==> config.mk <==
export PLATFORM = asap7
export DESIGN_NAME = tile_cfg_chain_seg
export DESIGN_NICKNAME = d
export VERILOG_FILES = /design/src/rtl/tile_cfg_chain_seg.sv
export SDC_FILE = /design/constraint.sdc
export NUM_CORES = 1
export LEC_CHECK = 0
export BUFFER_PORTS_ARGS = -buffer_cell BUFx3_ASAP7_75t_R
export CAP_MARGIN = 10
export CORE_UTILIZATION = 28
export CORNER = TC
export DETAILED_ROUTE_END_ITERATION = 10
export HOLD_SLACK_MARGIN = 8.0
export RECOVER_POWER = 50
export SETUP_SLACK_MARGIN = 40.0
export SYNTH_ARGS = -nofsm -noshare
export SYNTH_HDL_FRONTEND = slang
export SYNTH_SLANG_ARGS = --single-unit
==> constraint.sdc <==
# times in ps, capacitances in fF
create_clock -name prog_clk -period 680 [get_ports prog_clk]
set_input_delay 0 -clock prog_clk [delete_from_list [all_inputs] [get_ports prog_clk]]
set_output_delay 0 -clock prog_clk [all_outputs]
set_load 2 [all_outputs]
==> src/rtl/tile_cfg_chain_seg.sv <==
// tile_cfg_chain_seg
//   One segment of a tile configuration chain. Bits shift from ccff_head into
//   a CFG_BITS+1 shadow register whose top bit is parity. A commit copies the
//   payload into the active register if the running parity is correct. A
//   capture loads the active configuration back into the shadow register so
//   it can be read back through ccff_tail.
//
// Parameters
//   CFG_BITS    payload width (>= 1)
//   ODD_PARITY  required XOR of payload+parity (0 even, 1 odd)
//
// Ports
//   prog_clk       configuration clock, rising edge
//   prog_reset     async active-high reset
//   config_enable  shift one bit per cycle while high
//   ccff_head      serial in
//   cfg_commit     request shadow -> active transfer
//   cfg_capture    request active -> shadow readback load
//   ccff_tail      serial out (top shadow bit)
//   cfg_active     active configuration to the fabric
//   cfg_valid      at least one good commit since reset
//   cfg_busy       state is LOAD or APPLY
//   cfg_err        sticky parity failure
module tile_cfg_chain_seg #(
  parameter int CFG_BITS   = 64,
  parameter bit ODD_PARITY = 1'b0
) (
  input  logic                prog_clk,
  input  logic                prog_reset,
  input  logic                config_enable,
  input  logic                ccff_head,
  input  logic                cfg_commit,
  input  logic                cfg_capture,
  output logic                ccff_tail,
  output logic [CFG_BITS-1:0] cfg_active,
  output logic                cfg_valid,
  output logic                cfg_busy,
  output logic                cfg_err
);

  typedef enum logic [1:0] {IDLE, LOAD, ARMED, APPLY} state_e;

  state_e              state_q, state_d;
  logic [CFG_BITS:0]   sr_q, sr_d;
  logic                p_q, p_d;
  logic [CFG_BITS-1:0] active_q, active_d;
  logic                valid_q, valid_d;
  logic                err_q, err_d;
  logic                busy_q, busy_d;
  logic                do_cap;
  logic                par_ok;

  assign par_ok = (p_q == ODD_PARITY);

  always_comb begin
    state_d  = state_q;
    active_d = active_q;
    valid_d  = valid_q;
    err_d    = err_q;
    do_cap   = 1'b0;
    unique case (state_q)
      IDLE: begin
        if (config_enable)    state_d = LOAD;
        else if (cfg_capture) do_cap  = 1'b1;
      end
      LOAD: begin
        if (!config_enable) state_d = ARMED;
      end
      ARMED: begin
        // Enable beats commit beats capture.
        if (config_enable) begin
          state_d = LOAD;
        end else if (cfg_commit) begin
          if (par_ok) begin
            state_d  = APPLY;
            active_d = sr_q[CFG_BITS-1:0];
            valid_d  = 1'b1;
            err_d    = 1'b0;
          end else begin
            state_d = IDLE;
            err_d   = 1'b1;
          end
        end else if (cfg_capture) begin
          do_cap  = 1'b1;
          state_d = IDLE;
        end
      end
      APPLY: begin
        state_d = config_enable ? LOAD : IDLE;
      end
      default: state_d = IDLE;
    endcase

    // Shifting is allowed in every state; capture only fires with enable low.
    sr_d = sr_q;
    p_d  = p_q;
    if (config_enable) begin
      sr_d = {sr_q[CFG_BITS-1:0], ccff_head};
      // Running parity: add the incoming bit, drop the outgoing one.
      p_d  = p_q ^ ccff_head ^ sr_q[CFG_BITS];
    end else if (do_cap) begin
      sr_d = {(^active_q) ^ ODD_PARITY, active_q};
      p_d  = ODD_PARITY;
    end

    busy_d = (state_d == LOAD) || (state_d == APPLY);
  end

  always_ff @(posedge prog_clk or posedge prog_reset) begin
    if (prog_reset) begin
      state_q  <= IDLE;
      sr_q     <= '0;
      p_q      <= 1'b0;
      active_q <= '0;
      valid_q  <= 1'b0;
      err_q    <= 1'b0;
      busy_q   <= 1'b0;
    end else begin
      state_q  <= state_d;
      sr_q     <= sr_d;
      p_q      <= p_d;
      active_q <= active_d;
      valid_q  <= valid_d;
      err_q    <= err_d;
      busy_q   <= busy_d;
    end
  end

  assign ccff_tail  = sr_q[CFG_BITS];
  assign cfg_active = active_q;
  assign cfg_valid  = valid_q;
  assign cfg_err    = err_q;
  assign cfg_busy   = busy_q;

endmodule

# After elaboration in Yosys (flattened, before gate mapping)
# Index checks and enable logic that the tools add are counted.
[totals]
out_inout_bits = 68
regBits = 135
elab_cells = 40
inputBits = 6
[op_classes]
bitwise = 4
eq_ne = 5
reduce_logical = 6
mux = 18
[op_table]
columns = ["operator", "count"]
rows = [
  ["65-bit two-way mux", 2],
  ["64-bit parity", 1],
  ["2-bit two-way mux", 6],
  ["1-bit two-way mux", 8],
  ["2-bit case mux with 4 select lines", 1],
  ["2-bit == test (second input constant)", 3],
  ["2-bit by 1-bit == test with 1-bit output (second input constant)", 2],
  ["4-bit AND reduction", 1],
  ["3-bit AND reduction", 1],
  ["2-bit logical NOT", 1],
  ["1-bit inverter", 2],
  ["1-bit case mux with 2 select lines", 1],
  ["2-bit nonzero test", 1],
  ["1-bit bitwise XOR", 2],
  ["1-bit logical OR", 1],
]

# Logic depth before layout (Yosys ltp)
# Gate-level depths: netlist of the first run.
[depth]
ltp_word = 6
depth_mapped = 8
mapped_depth_nobuf = 7

# Worst setup path after synthesis of the first run
# OpenSTA, ideal clock, no wires.
[synth_timing]
path_type = "register -> register"
startpoint = "reg active_q[37], in the netlist cfg_active[37]"
endpoint = "reg sr_q[64]"
path_slack_ps = 400.0
t_arrival_ps = 271.5
setup_ps = 8.5
synth_period_minus_slack_ps = 280.0
stages_incl_launch_ff = 8
n_path_buf = 0
required_ps = 671.5
cell_sequence = "DFFASRHQNx1 XNOR2x1 XNOR2x2 XNOR2x1 XNOR2x1 XNOR2x1 XNOR2x1 AO222x2"
[synth_via]
elab_chain_len = 3
[synth_lines]
columns = ["element", "line_no", "text"]
rows = [
  ["start, declared", "46", "logic [CFG_BITS-1:0] active_q, active_d;"],
  ["start signal, assigned", "122", "active_q <= active_d;"],
  ["64-bit parity", "102", "sr_d = {(^active_q) ^ ODD_PARITY, active_q};"],
  ["65-bit two-way mux", "101", "end else if (do_cap) begin"],
  ["65-bit two-way mux", "97", "if (config_enable) begin"],
  ["end signal, assigned", "120", "sr_q <= sr_d;"],
  ["end, declared", "44", "logic [CFG_BITS:0] sr_q, sr_d;"],
]
# No other way between the ends. The select of a mux whose other input is x is not followed.
# A chain may end at the register's enable or synchronous reset.

# Worst setup path after layout of the first run
[layout_timing]
startpoint = "reg state_q[0]"
endpoint = "reg sr_q[48]"
[layout_via]
elab_chain_len = 3
elab_cells_between_ends = 4
classes_between = "1 x eq/ne; 1 x mux; 2 x reduce/logical"
[layout_lines]
columns = ["element", "line_no", "text"]
rows = [
  ["start, declared", "43", "state_e state_q, state_d;"],
  ["start signal, assigned", "119", "state_q <= state_d;"],
  ["2-bit == test or 2-bit logical NOT (tied branches)", "61", "unique case (state_q)"],
  ["1-bit case mux with 2 select lines *", "61", ""],
  ["2-bit nonzero test (no line) *", "--", ""],
]
# Every way passes the cells marked *; elsewhere a longest branch is shown, timed or not.

==> results of run 1 <==
-- worst max-delay path: stages, from the launching register on --
cell and delay [ps]:
DFFASRHQNx1 81, AND2x2 70, AND3x1 104, AO222x2 75, INVx1 10
-- cells in the final DEF (no fill, tap or decap), types with 2 or more instances in the layout --
cell and count:
AO222x2 28, NAND2x1 5, INVx5 2, DFFASRHQNx1 134, OA222x2 37, AND3x1 65
XOR2x1 4, INVx1 138, XOR2x2 3, OA21x2 4, BUFx10 21, BUFx3 45
XNOR2x1 45, XNOR2x2 12, AOI21x1 63, AO21x1 6, BUFx2 56, TIEHIx1 134
AND2x2 3, INVx3 4
-- kinds of logic (layout without fill, tap and decap cells) --
group | Yosys count | after routing | synth area share [%]
xor+xnor | 64 | 64 | 11.3
compound gates | 139 | 139 | 20.3
simple gates | 75 | 75 | 6.74
flops | 134 | 134 | 52.2
buf+inv | 180 | 271 | 9.38
other cells | 1 | 134 | 0.0450
-- metrics by stage --
stage          instance area [um2]  power [mW]
4_1_cts                        118        1.14
5_1_grt                        117        1.16
3_5_place_dp                   111       0.891
6_report                       117        1.12
3_3_place_gp                   111       0.889
2_1_floorplan                  103       0.783
-- synth_stat cells, drive strengths merged --
cell type,instances,area [um2]
BUF,42,3.09
NAND2,5,0.437
INV,138,6.04
OR3,1,0.0875
OA21,4,0.408
AND3,65,5.69
AO21,6,0.525
XNOR2,57,9.80
AOI21,63,7.35
OA211,1,0.117
OA222,37,6.47
DFFASRHQN,134,50.8
XOR2,7,1.18
TIEHI,1,0.0437
AND2,3,0.262
AO222,28,4.90
NOR2,1,0.0875
-- flip-flops by register name (all words and copies together), names as in the netlist --
signal	count
cfg_active	64
cfg_err	1
cfg_valid	1
p_q	1
sr_q	65
state_q	2
-- power by group --
group / internal (mW) / leakage (nW) / total (mW) / switching, mW
logic: 0.264 / 50.0 / 0.493 / 0.229
registers: 0.306 / 25.5 / 0.386 / 0.0803
clock network: 0.145 / 7.69 / 0.243 / 0.0976
total: 0.715 / 83.2 / 1.12 / 0.407
-- path summary, 6_finish.rpt --
path | slack (ps) | endpoint | depth (start not counted) | from
max in group asynchronous | 474 | sr_q[2] | 7 | prog_reset
worst min register to register | 67 | cfg_valid | 2 | cfg_valid
min in group asynchronous | 70 | state_q[0] | 7 | prog_reset
worst min-delay path | 18 | p_q | 6 | config_enable
worst max-delay path | 307 | sr_q[48] | 4 | state_q[0]
worst max register to register | 307 | sr_q[48] | 4 | state_q[0]
-- routing by layer --
| layer | GRT usage (%) | up-vias |
|---|---|---|
| M3 | 10.4 | 395 |
| M6 | 0 | 0 |
| M7 | 0 | - |
| M1 | - | 2225 |
| M5 | 1.29 | 0 |
| M2 | 15.1 | 3747 |
| M4 | 1.68 | 41 |
-- final cells by class --
class | instances | area, um2 | share of cell area [%]
clock buffers | 24 | 4.64 | 3.95
flip-flops and latches | 134 | 50.8 | 43.3
clock inverters | 8 | 0.700 | 0.596
tie cells | 134 | 5.86 | 4.99
well taps | 136 | 3.97 | 3.38
repair buffers | 101 | 8.09 | 6.89
inverters | 138 | 6.04 | 5.14
multi-input cells | 278 | 37.3 | 31.8
==> reports/results.txt, run 1 <==
status - complete, but fails checks
violated checks - slew limit
Max Freq - 2680 MHz
Die X - 20.6 um
Seq cells post-synth - 134
maximum fanout along the worst path - 32
Final period util - 54.9%
Ys Warns - 1
root buf cell - BUFx4
RSZ-0062 raised after global routing - no
synth unique cells - 20
M3 wire length - 944 um
# diodes - 0
Port Buffers - 73
initial core utilization - 28.5%
DRT Pass-1 Iters - 4
worst-margin pin slew - 403 ps
pre-CTS WS - 313 ps
Max Root-Sink Buffers - 2
max layer used - M5
Fillers - 1584
final core utilization - 34.4%
max_cap viols - 0
Crit Path Category - reg -> reg
wire length on M2 - 840 um
Critical Path End Type - register
sinks on the clock net - 134
# DRC - 0
Syn Area/Cell - 0.164 um2
vias in the first global route - 5719
first-pass GRT wire length - 3.12 mm
HP Class - in -> reg
slew margin rel. - -26.0%
Lkg Pwr - 83.2 nW
Worst IR Drop VDD - 4.99 mV
CP Launch Type - register
wire length on M4 - 192 um
total grt overflow - 0
CTS Buf Count - 17
Cell Area, Synth - 97.3 um2
Cell Pwr Density - 9560 nW/um2
largest net degree at the start of global routing - 86
Final Slew Violations - 86
H-Tree Depth - 4
placed cells - 901
Placer Congestion - 0.532
fin worst setup slack - 307 ps
core area - 341 um2
layout cell share with drive strength beyond 1 - 27.1%
worst hold margin - 18.2 ps
final number of setup-violating endpoints - 0
Period minus WS final - 373 ps
crit path DAT - 437 ps
synthesized instance count - 593
Total Routing Usage GR - 5.77%
WL final - 2.01 mm
WL per Instance - 2.11 um
Post-DP HPWL - 1.27 mm
Post-Route Setup TNS - 0 ps
antenna viol nets, final - 0
IO Count - 74
Worst-path clk slew - 15 ps
Die Y-Extent - 20.6 um
hold buffers post-CTS - 18
vias per cell - 6.72
CTS tree - built
NumNets Final - 810
sequential area share after synthesis - 52.2%
die area - 426 um2
row cnt - 68
Iter 0 DRT Violations - 214
Syn-to-layout area delta - 20.7%
fin cells - 953
CP required - 744 ps
Worst-Skew Late Latency - 85 ps
Setup Skew - 7.12 ps
Post-CTS Setup Inserts - 0
routed via count - 6408
Final Hold Fails - 0
Note: power is estimated with default switching activity, not from simulation.
==> inputs of run 2 (changes only) <==
- ABC_AREA: not set -> 1
- clock period: 680 -> 320 ps (I/O delays scaled with it)
==> run 2 against run 1 <==
Effect of this change: the run now ends clean; utilization increased by 0.17 points; non-clock buffer count grew 11; first-iteration DRC count decreased by 49%; routed wire length is 3.1% lower; worst hold slack got worse by 7.7 ps; power increased by 80%; critical endpoint is now cfg_active[6].
==> reports/results.txt, run 2 <==
status - complete, no violations
HP Class - in -> reg
worst-margin pin slew - 242 ps
Setup Skew - 6.53 ps
worst reg2reg startpoint - state_q[0]
largest net degree at the start of global routing - 73
Syn-to-layout area delta - 22.4%
# DRC - 0
main combinational cell family by area after synthesis - compound AO/OA/AOI/OAI gates
predominant post-synthesis flop cell - DFFASRHQNx1
wire length on M4 - 138 um
Final period util - 88.4%
WL final - 1.95 mm
Critical Path End Type - register
CP Launch Type - register
Switch Pwr - 0.710 mW
Cell Pwr Density - 16800 nW/um2
final core utilization - 34.6%
RSZ-0062 raised after global routing - yes
Seq cells post-synth - 134
async set-reset flop share out of synthesis - 100%
maximum fanout along the worst path - 58
simple-gate share of the synthesized area - 10.7%
reg2reg path depth - 7
CP max stage cell - DFFASRHQNx1
Worst IR Drop VDD - 8.37 mV
synth unique cells - 26
Die Y-Extent - 20.8 um
crit path DAT - 357 ps
Fillers - 1659
worst hold margin - 10.5 ps
most common cell in the netlist - DFFASRHQNx1
most frequent cells in the layout - DFFASRHQNx1, TIEHIx1, INVx1, NOR2x1, AO21x1
H-Tree Depth - 4
antenna viol nets, final - 0
Total Routing Usage GR - 5.64%
Die X - 20.8 um
Port Buffers - 73
Worst-Skew Late Latency - 85 ps
Worst-path clk slew - 16 ps
Placer Congestion - 0.522
Pwr Total - 2.02 mW
XOR/XNOR share of the synthesized area - 10.7%
Clock power frac - 25.8%
slew margin rel. - 24.4%
Compound-Gate Fraction of Synth Area - 19.3%
max incr delay on CP - 60 ps
crit-path cells - INVx1 -> NOR2x1 -> AND3x1 -> NAND2x1 -> BUFx8 -> NOR2x1 -> AO21x1
Post-synth top cells - DFFASRHQNx1, INVx1, NOR2x1, AO21x1, XOR2x1
final number of setup-violating endpoints - 0
CP startpoint - state_q[0]
Syn Area/Cell - 0.159 um2
Period minus WS final - 283 ps
Seq pwr share - 31.3%
max_cap viols - 0
IO Count - 74
CP Depth - 7
Final Slew Violations - 0
Final Hold Fails - 0
WL per Instance - 1.94 um
vias per cell - 6.11
crit path capture - cfg_active[6]
die area - 431 um2
CP most frequent cell - NOR2x1
CTS tree - built
Ys Warns - 1
CTS Buf Count - 17
Synth area leader - DFFASRHQNx1
Multi-input gate area - 40.3 um2
delay-heaviest family, CP - simple AND/OR/NAND/NOR gates
first-pass GRT wire length - 3.07 mm
core area - 349 um2
Iter 0 DRT Violations - 109
NumNets Final - 856
sw frac - 35.1%
Post-Route Setup TNS - 0 ps
Area contributors post-synth - DFFASRHQNx1, NOR2x1, AO21x1
initial core utilization - 28.3%
row cnt - 69
vias in the first global route - 5733
register area - 50.8 um2
internal power - 1.31 mW
Reg-to-Reg End - cfg_active[6]
CP required - 394 ps
sequential area share after synthesis - 51.5%
largest reg by FF count - sr_q
M3 wire length - 957 um
# diodes - 0
Cell Area, Synth - 98.7 um2
wire length on M2 - 805 um
CP bufs+invs - 2
Lkg Pwr - 82.6 nW
layout cell share with drive strength beyond 1 - 23.3%
routed via count - 6112
Max Freq - 3530 MHz
synthesized instance count - 621
top-area cell type share of the netlist area - 51.5%
total grt overflow - 0
Post-DP HPWL - 1.29 mm
Combinational Power Share - 42.8%
DRT Pass-1 Iters - 4
Max Root-Sink Buffers - 2
adder-cell area share of the yosys netlist - 0%
root buf cell - BUFx4
Crit Path Category - reg -> reg
max reg flops - 65
sinks on the clock net - 134
R2R Setup Slk - 37 ps
-- run 2: cell families after synthesis --
logic type             Yosys count
AO/OA/AOI/OAI                  158
buffers and inverters          146
flip-flops                     134
AND/OR/NAND/NOR                120
XOR/XNOR                        62
other                            1
-- run 2: final cells by class --
cell class              instances  area share, %
clock buffers                  28           4.23
inverters                     111           4.04
clock inverters                 4          0.278
well taps                     138           3.33
repair buffers                112           7.82
flip-flops and latches        134           42.1
tie cells                     134           4.85
multi-input cells             340           33.4
-- run 2: worst min path at each step --
| stage | startpoint | to | cells past startpoint |
|---|---|---|---|
| 3_3_place_gp | prog_reset | cfg_active[23] | 2 |
| 2_1_floorplan | cfg_commit | state_q[0] | 2 |
| 3_5_place_dp | prog_reset | cfg_active[23] | 2 |
| 5_1_grt | cfg_commit | state_q[1] | 6 |
| 4_1_cts | cfg_capture | state_q[1] | 7 |
| 6_report | cfg_commit | state_q[1] | 6 |
-- run 2: what timing repair did --
item	4_1_cts	5_1_grt
setup endpoints to repair	1	22
setup buffers	7	2
hold buffers	19	0
pin swaps	6	3
hold endpoints to repair	116	0
gates resized for setup	0	6
-- run 2: power by group through the flow --
| stage | Sequential (mW) | Clock, mW | Combinational [mW] |
|---|---|---|---|
| after floorplan | 0.631 | 0 | 0.722 |
| after CTS | 0.634 | 0.531 | 0.897 |
| after global placement | 0.642 | 0 | 0.880 |
| after global routing | 0.643 | 0.545 | 0.914 |
| final | 0.634 | 0.523 | 0.867 |
| after detailed placement | 0.644 | 0 | 0.881 |
-- run 2: worst register-to-register path, stage by stage, from the launching register on --
cell and delay (ps):
DFFASRHQNx1 60, INVx1 24, NOR2x1 18, AND3x1 23
NAND2x1 23, BUFx8 48, NOR2x1 51, AO21x1 25
-- run 2: metrics by stage --
step	instance area, um2	instances	worst slack [ps]
finish	121	1001	37.0
detailed placement	114	941	38.5
floorplan	105	754	50.9
global route	121	1001	28.0
CTS	121	999	37.2
global placement	114	941	38.8
-- run 2: routing by layer --
metal  vias to the layer above  part of all wire [%]  global-route usage (%)
M7                           -                     0                       0
M6                           0                     0                       0
M5                           2                   2.2                    1.54
M4                          54                   7.1                    1.80
M3                         258                    49                    11.0
M2                        3537                    41                    13.3
M1                        2261                     -                       -
==> inputs of run 3 (changes only) <==
- clock period: 320 -> 285 ps (I/O delays scaled with it)
==> run 3 against run 2 <==
Effect of this change: routed wire length increased by 9.2%; register-to-register slack got worse by 32 ps; largest cell class unchanged; die area unchanged; first-iteration DRC count grew 76%; critical endpoint is now sr_q[64]; clock skew decreased by 0.63 ps; sequential cell count is the same; final area is 10% higher.
==> reports/results.txt, run 3 (synthesis results as in run 2) <==
status - complete, no violations
CP Launch Type - register
Final Instance Area - 133 um2
Die Y-Extent - 20.8 um
antenna viol nets, final - 0
maximum fanout along the worst path - 2
Total Routing Usage GR - 5.79%
Die X - 20.8 um
vias in the first global route - 6029
HP Class - in -> reg
max_cap viols - 0
NumNets Final - 906
Period minus WS final - 280 ps
worst reg2reg startpoint - cfg_active[4]
Worst IR Drop VDD - 4.61 mV
vias per cell - 6.24
Port Buffers - 73
CTS tree - built
routed via count - 6563
initial core utilization - 28.3%
root buf cell - BUFx4
Max Freq - 3570 MHz
Pwr Total - 2.33 mW
slew margin rel. - 36.9%
die area - 431 um2
largest net degree at the start of global routing - 44
final number of setup-violating endpoints - 0
max incr delay on CP - 69 ps
sinks on the clock net - 134
Worst Hold Endpoint - sr_q[64]
largest reg by FF count - sr_q
IO Count - 74
total grt overflow - 0
# diodes - 0
Combinational Power Share - 45.2%
H-Tree Depth - 4
Cell Pwr Density - 17500 nW/um2
Switch Pwr - 0.865 mW
Worst-path clk slew - 17 ps
core area - 349 um2
Setup Skew - 5.89 ps
crit-path cells - XOR2x1 -> XOR2x1 -> XOR2x2 -> XOR2x2 -> XOR2x1 -> AND2x4 -> OAI21x1
Post-DP HPWL - 1.35 mm
Final Hold Fails - 0
Critical Path End Type - register
Clock power frac - 24.2%
reg2reg path depth - 7
# DRC - 0
WL per Instance - 2.02 um
crit path DAT - 343 ps
sw frac - 37.1%
DRT Pass-1 Iters - 4
WL final - 2.13 mm
Crit Path Category - reg -> reg
Cell Area, Placed - 117 um2
CP max stage cell - DFFASRHQNx1
RSZ-0062 raised after global routing - yes
Fillers - 1659
worst-margin pin slew - 202 ps
Lkg Pwr - 108 nW
R2R Setup Slk - 5 ps
Placer Congestion - 0.551
CTS Buf Count - 17
row cnt - 69
Syn-to-layout area delta - 34.9%
max reg flops - 65
Reg-to-Reg End - sr_q[64]
most frequent cells in the layout - DFFASRHQNx1, TIEHIx1, INVx1, AO21x1, BUFx3
min-delay src - config_enable
Final Slew Violations - 0
Iter 0 DRT Violations - 192
internal power - 1.46 mW
first-pass GRT wire length - 3.15 mm
Max Root-Sink Buffers - 2
CP required - 348 ps
Seq pwr share - 30.6%
final core utilization - 38.1%
Worst-Skew Late Latency - 85 ps
Final period util - 98.3%
CP most frequent cell - XOR2x1
layout cell share with drive strength beyond 1 - 34.4%
WHS Path Cells - 5
run 3: layer usage:
| metal | share of wire (%) | global-route usage [%] | vias up | routed length [um] |
|---|---|---|---|---|
| M3 | 52 | 11.8 | 306 | 1100 |
| M7 | 0 | 0 | - | 0 |
| M5 | 3.1 | 1.81 | 0 | 66 |
| M1 | - | - | 2359 | - |
| M6 | 0 | 0 | 0 | 0 |
| M2 | 38 | 13.0 | 3834 | 811 |
| M4 | 6.8 | 1.69 | 64 | 145 |
run 3: area by class of cell:
type                       instances  area [um2]  share of cell area [%]
sequential                       134        50.8                    38.2
multi-input combinational        340        44.0                    33.1
timing repair buffer             162        18.2                    13.7
tie                              134        5.86                    4.40
inverter                         111        4.90                    3.68
tap                              138        4.02                    3.02
clock buffer                      20        3.98                    2.99
clock inverter                    12        1.31                   0.986
run 3: what timing repair did:
item	4_1_cts	5_1_grt
gates resized for setup	14	122
setup endpoints to repair	66	67
setup buffers	4	7
hold endpoints to repair	193	0
pin swaps	3	4
cloned	1	14
hold buffers	19	0
run 3: worst max path at each step:
stage,start,to,slack (ps),cells after the start
finish,cfg_active[4],sr_q[64],5,7
global route,cfg_active[4],sr_q[64],-1,7
CTS,cfg_active[3],sr_q[64],6,7
detailed placement,cfg_active[27],sr_q[64],4,7
global placement,cfg_active[43],sr_q[64],9,7
floorplan,cfg_active[58],sr_q[64],16,7
run 3: critical path: cells and delay by family, from the launching register on:
family,cells,cell delay [ps]
AOI/OAI and AO/OA,1,11
DFF,1,69
and+or+nand+nor,1,24
xor gates and xnor gates,5,154
run 3: metrics by stage:
stage	setup TNS, ps	instances	hold slack (ps)	worst slack [ps]
6_report	0	1051	11.2	4.83
5_1_grt	-1.15	1051	8.67	-1.15
4_1_cts	0	1030	9.34	5.56
3_5_place_dp	0	974	24.4	3.51
3_3_place_gp	0	974	24.0	8.84
2_1_floorplan	0	754	23.3	16.3
run 3: power by group through the flow:
stage                     combinational [mW]  sequential (mW)  clock [mW]
after floorplan                        0.798            0.708           0
after global placement                  1.05            0.705           0
after detailed placement                1.04            0.706           0
after CTS                               1.06            0.698       0.570
after global routing                    1.10            0.722       0.588
final                                   1.05            0.713       0.563
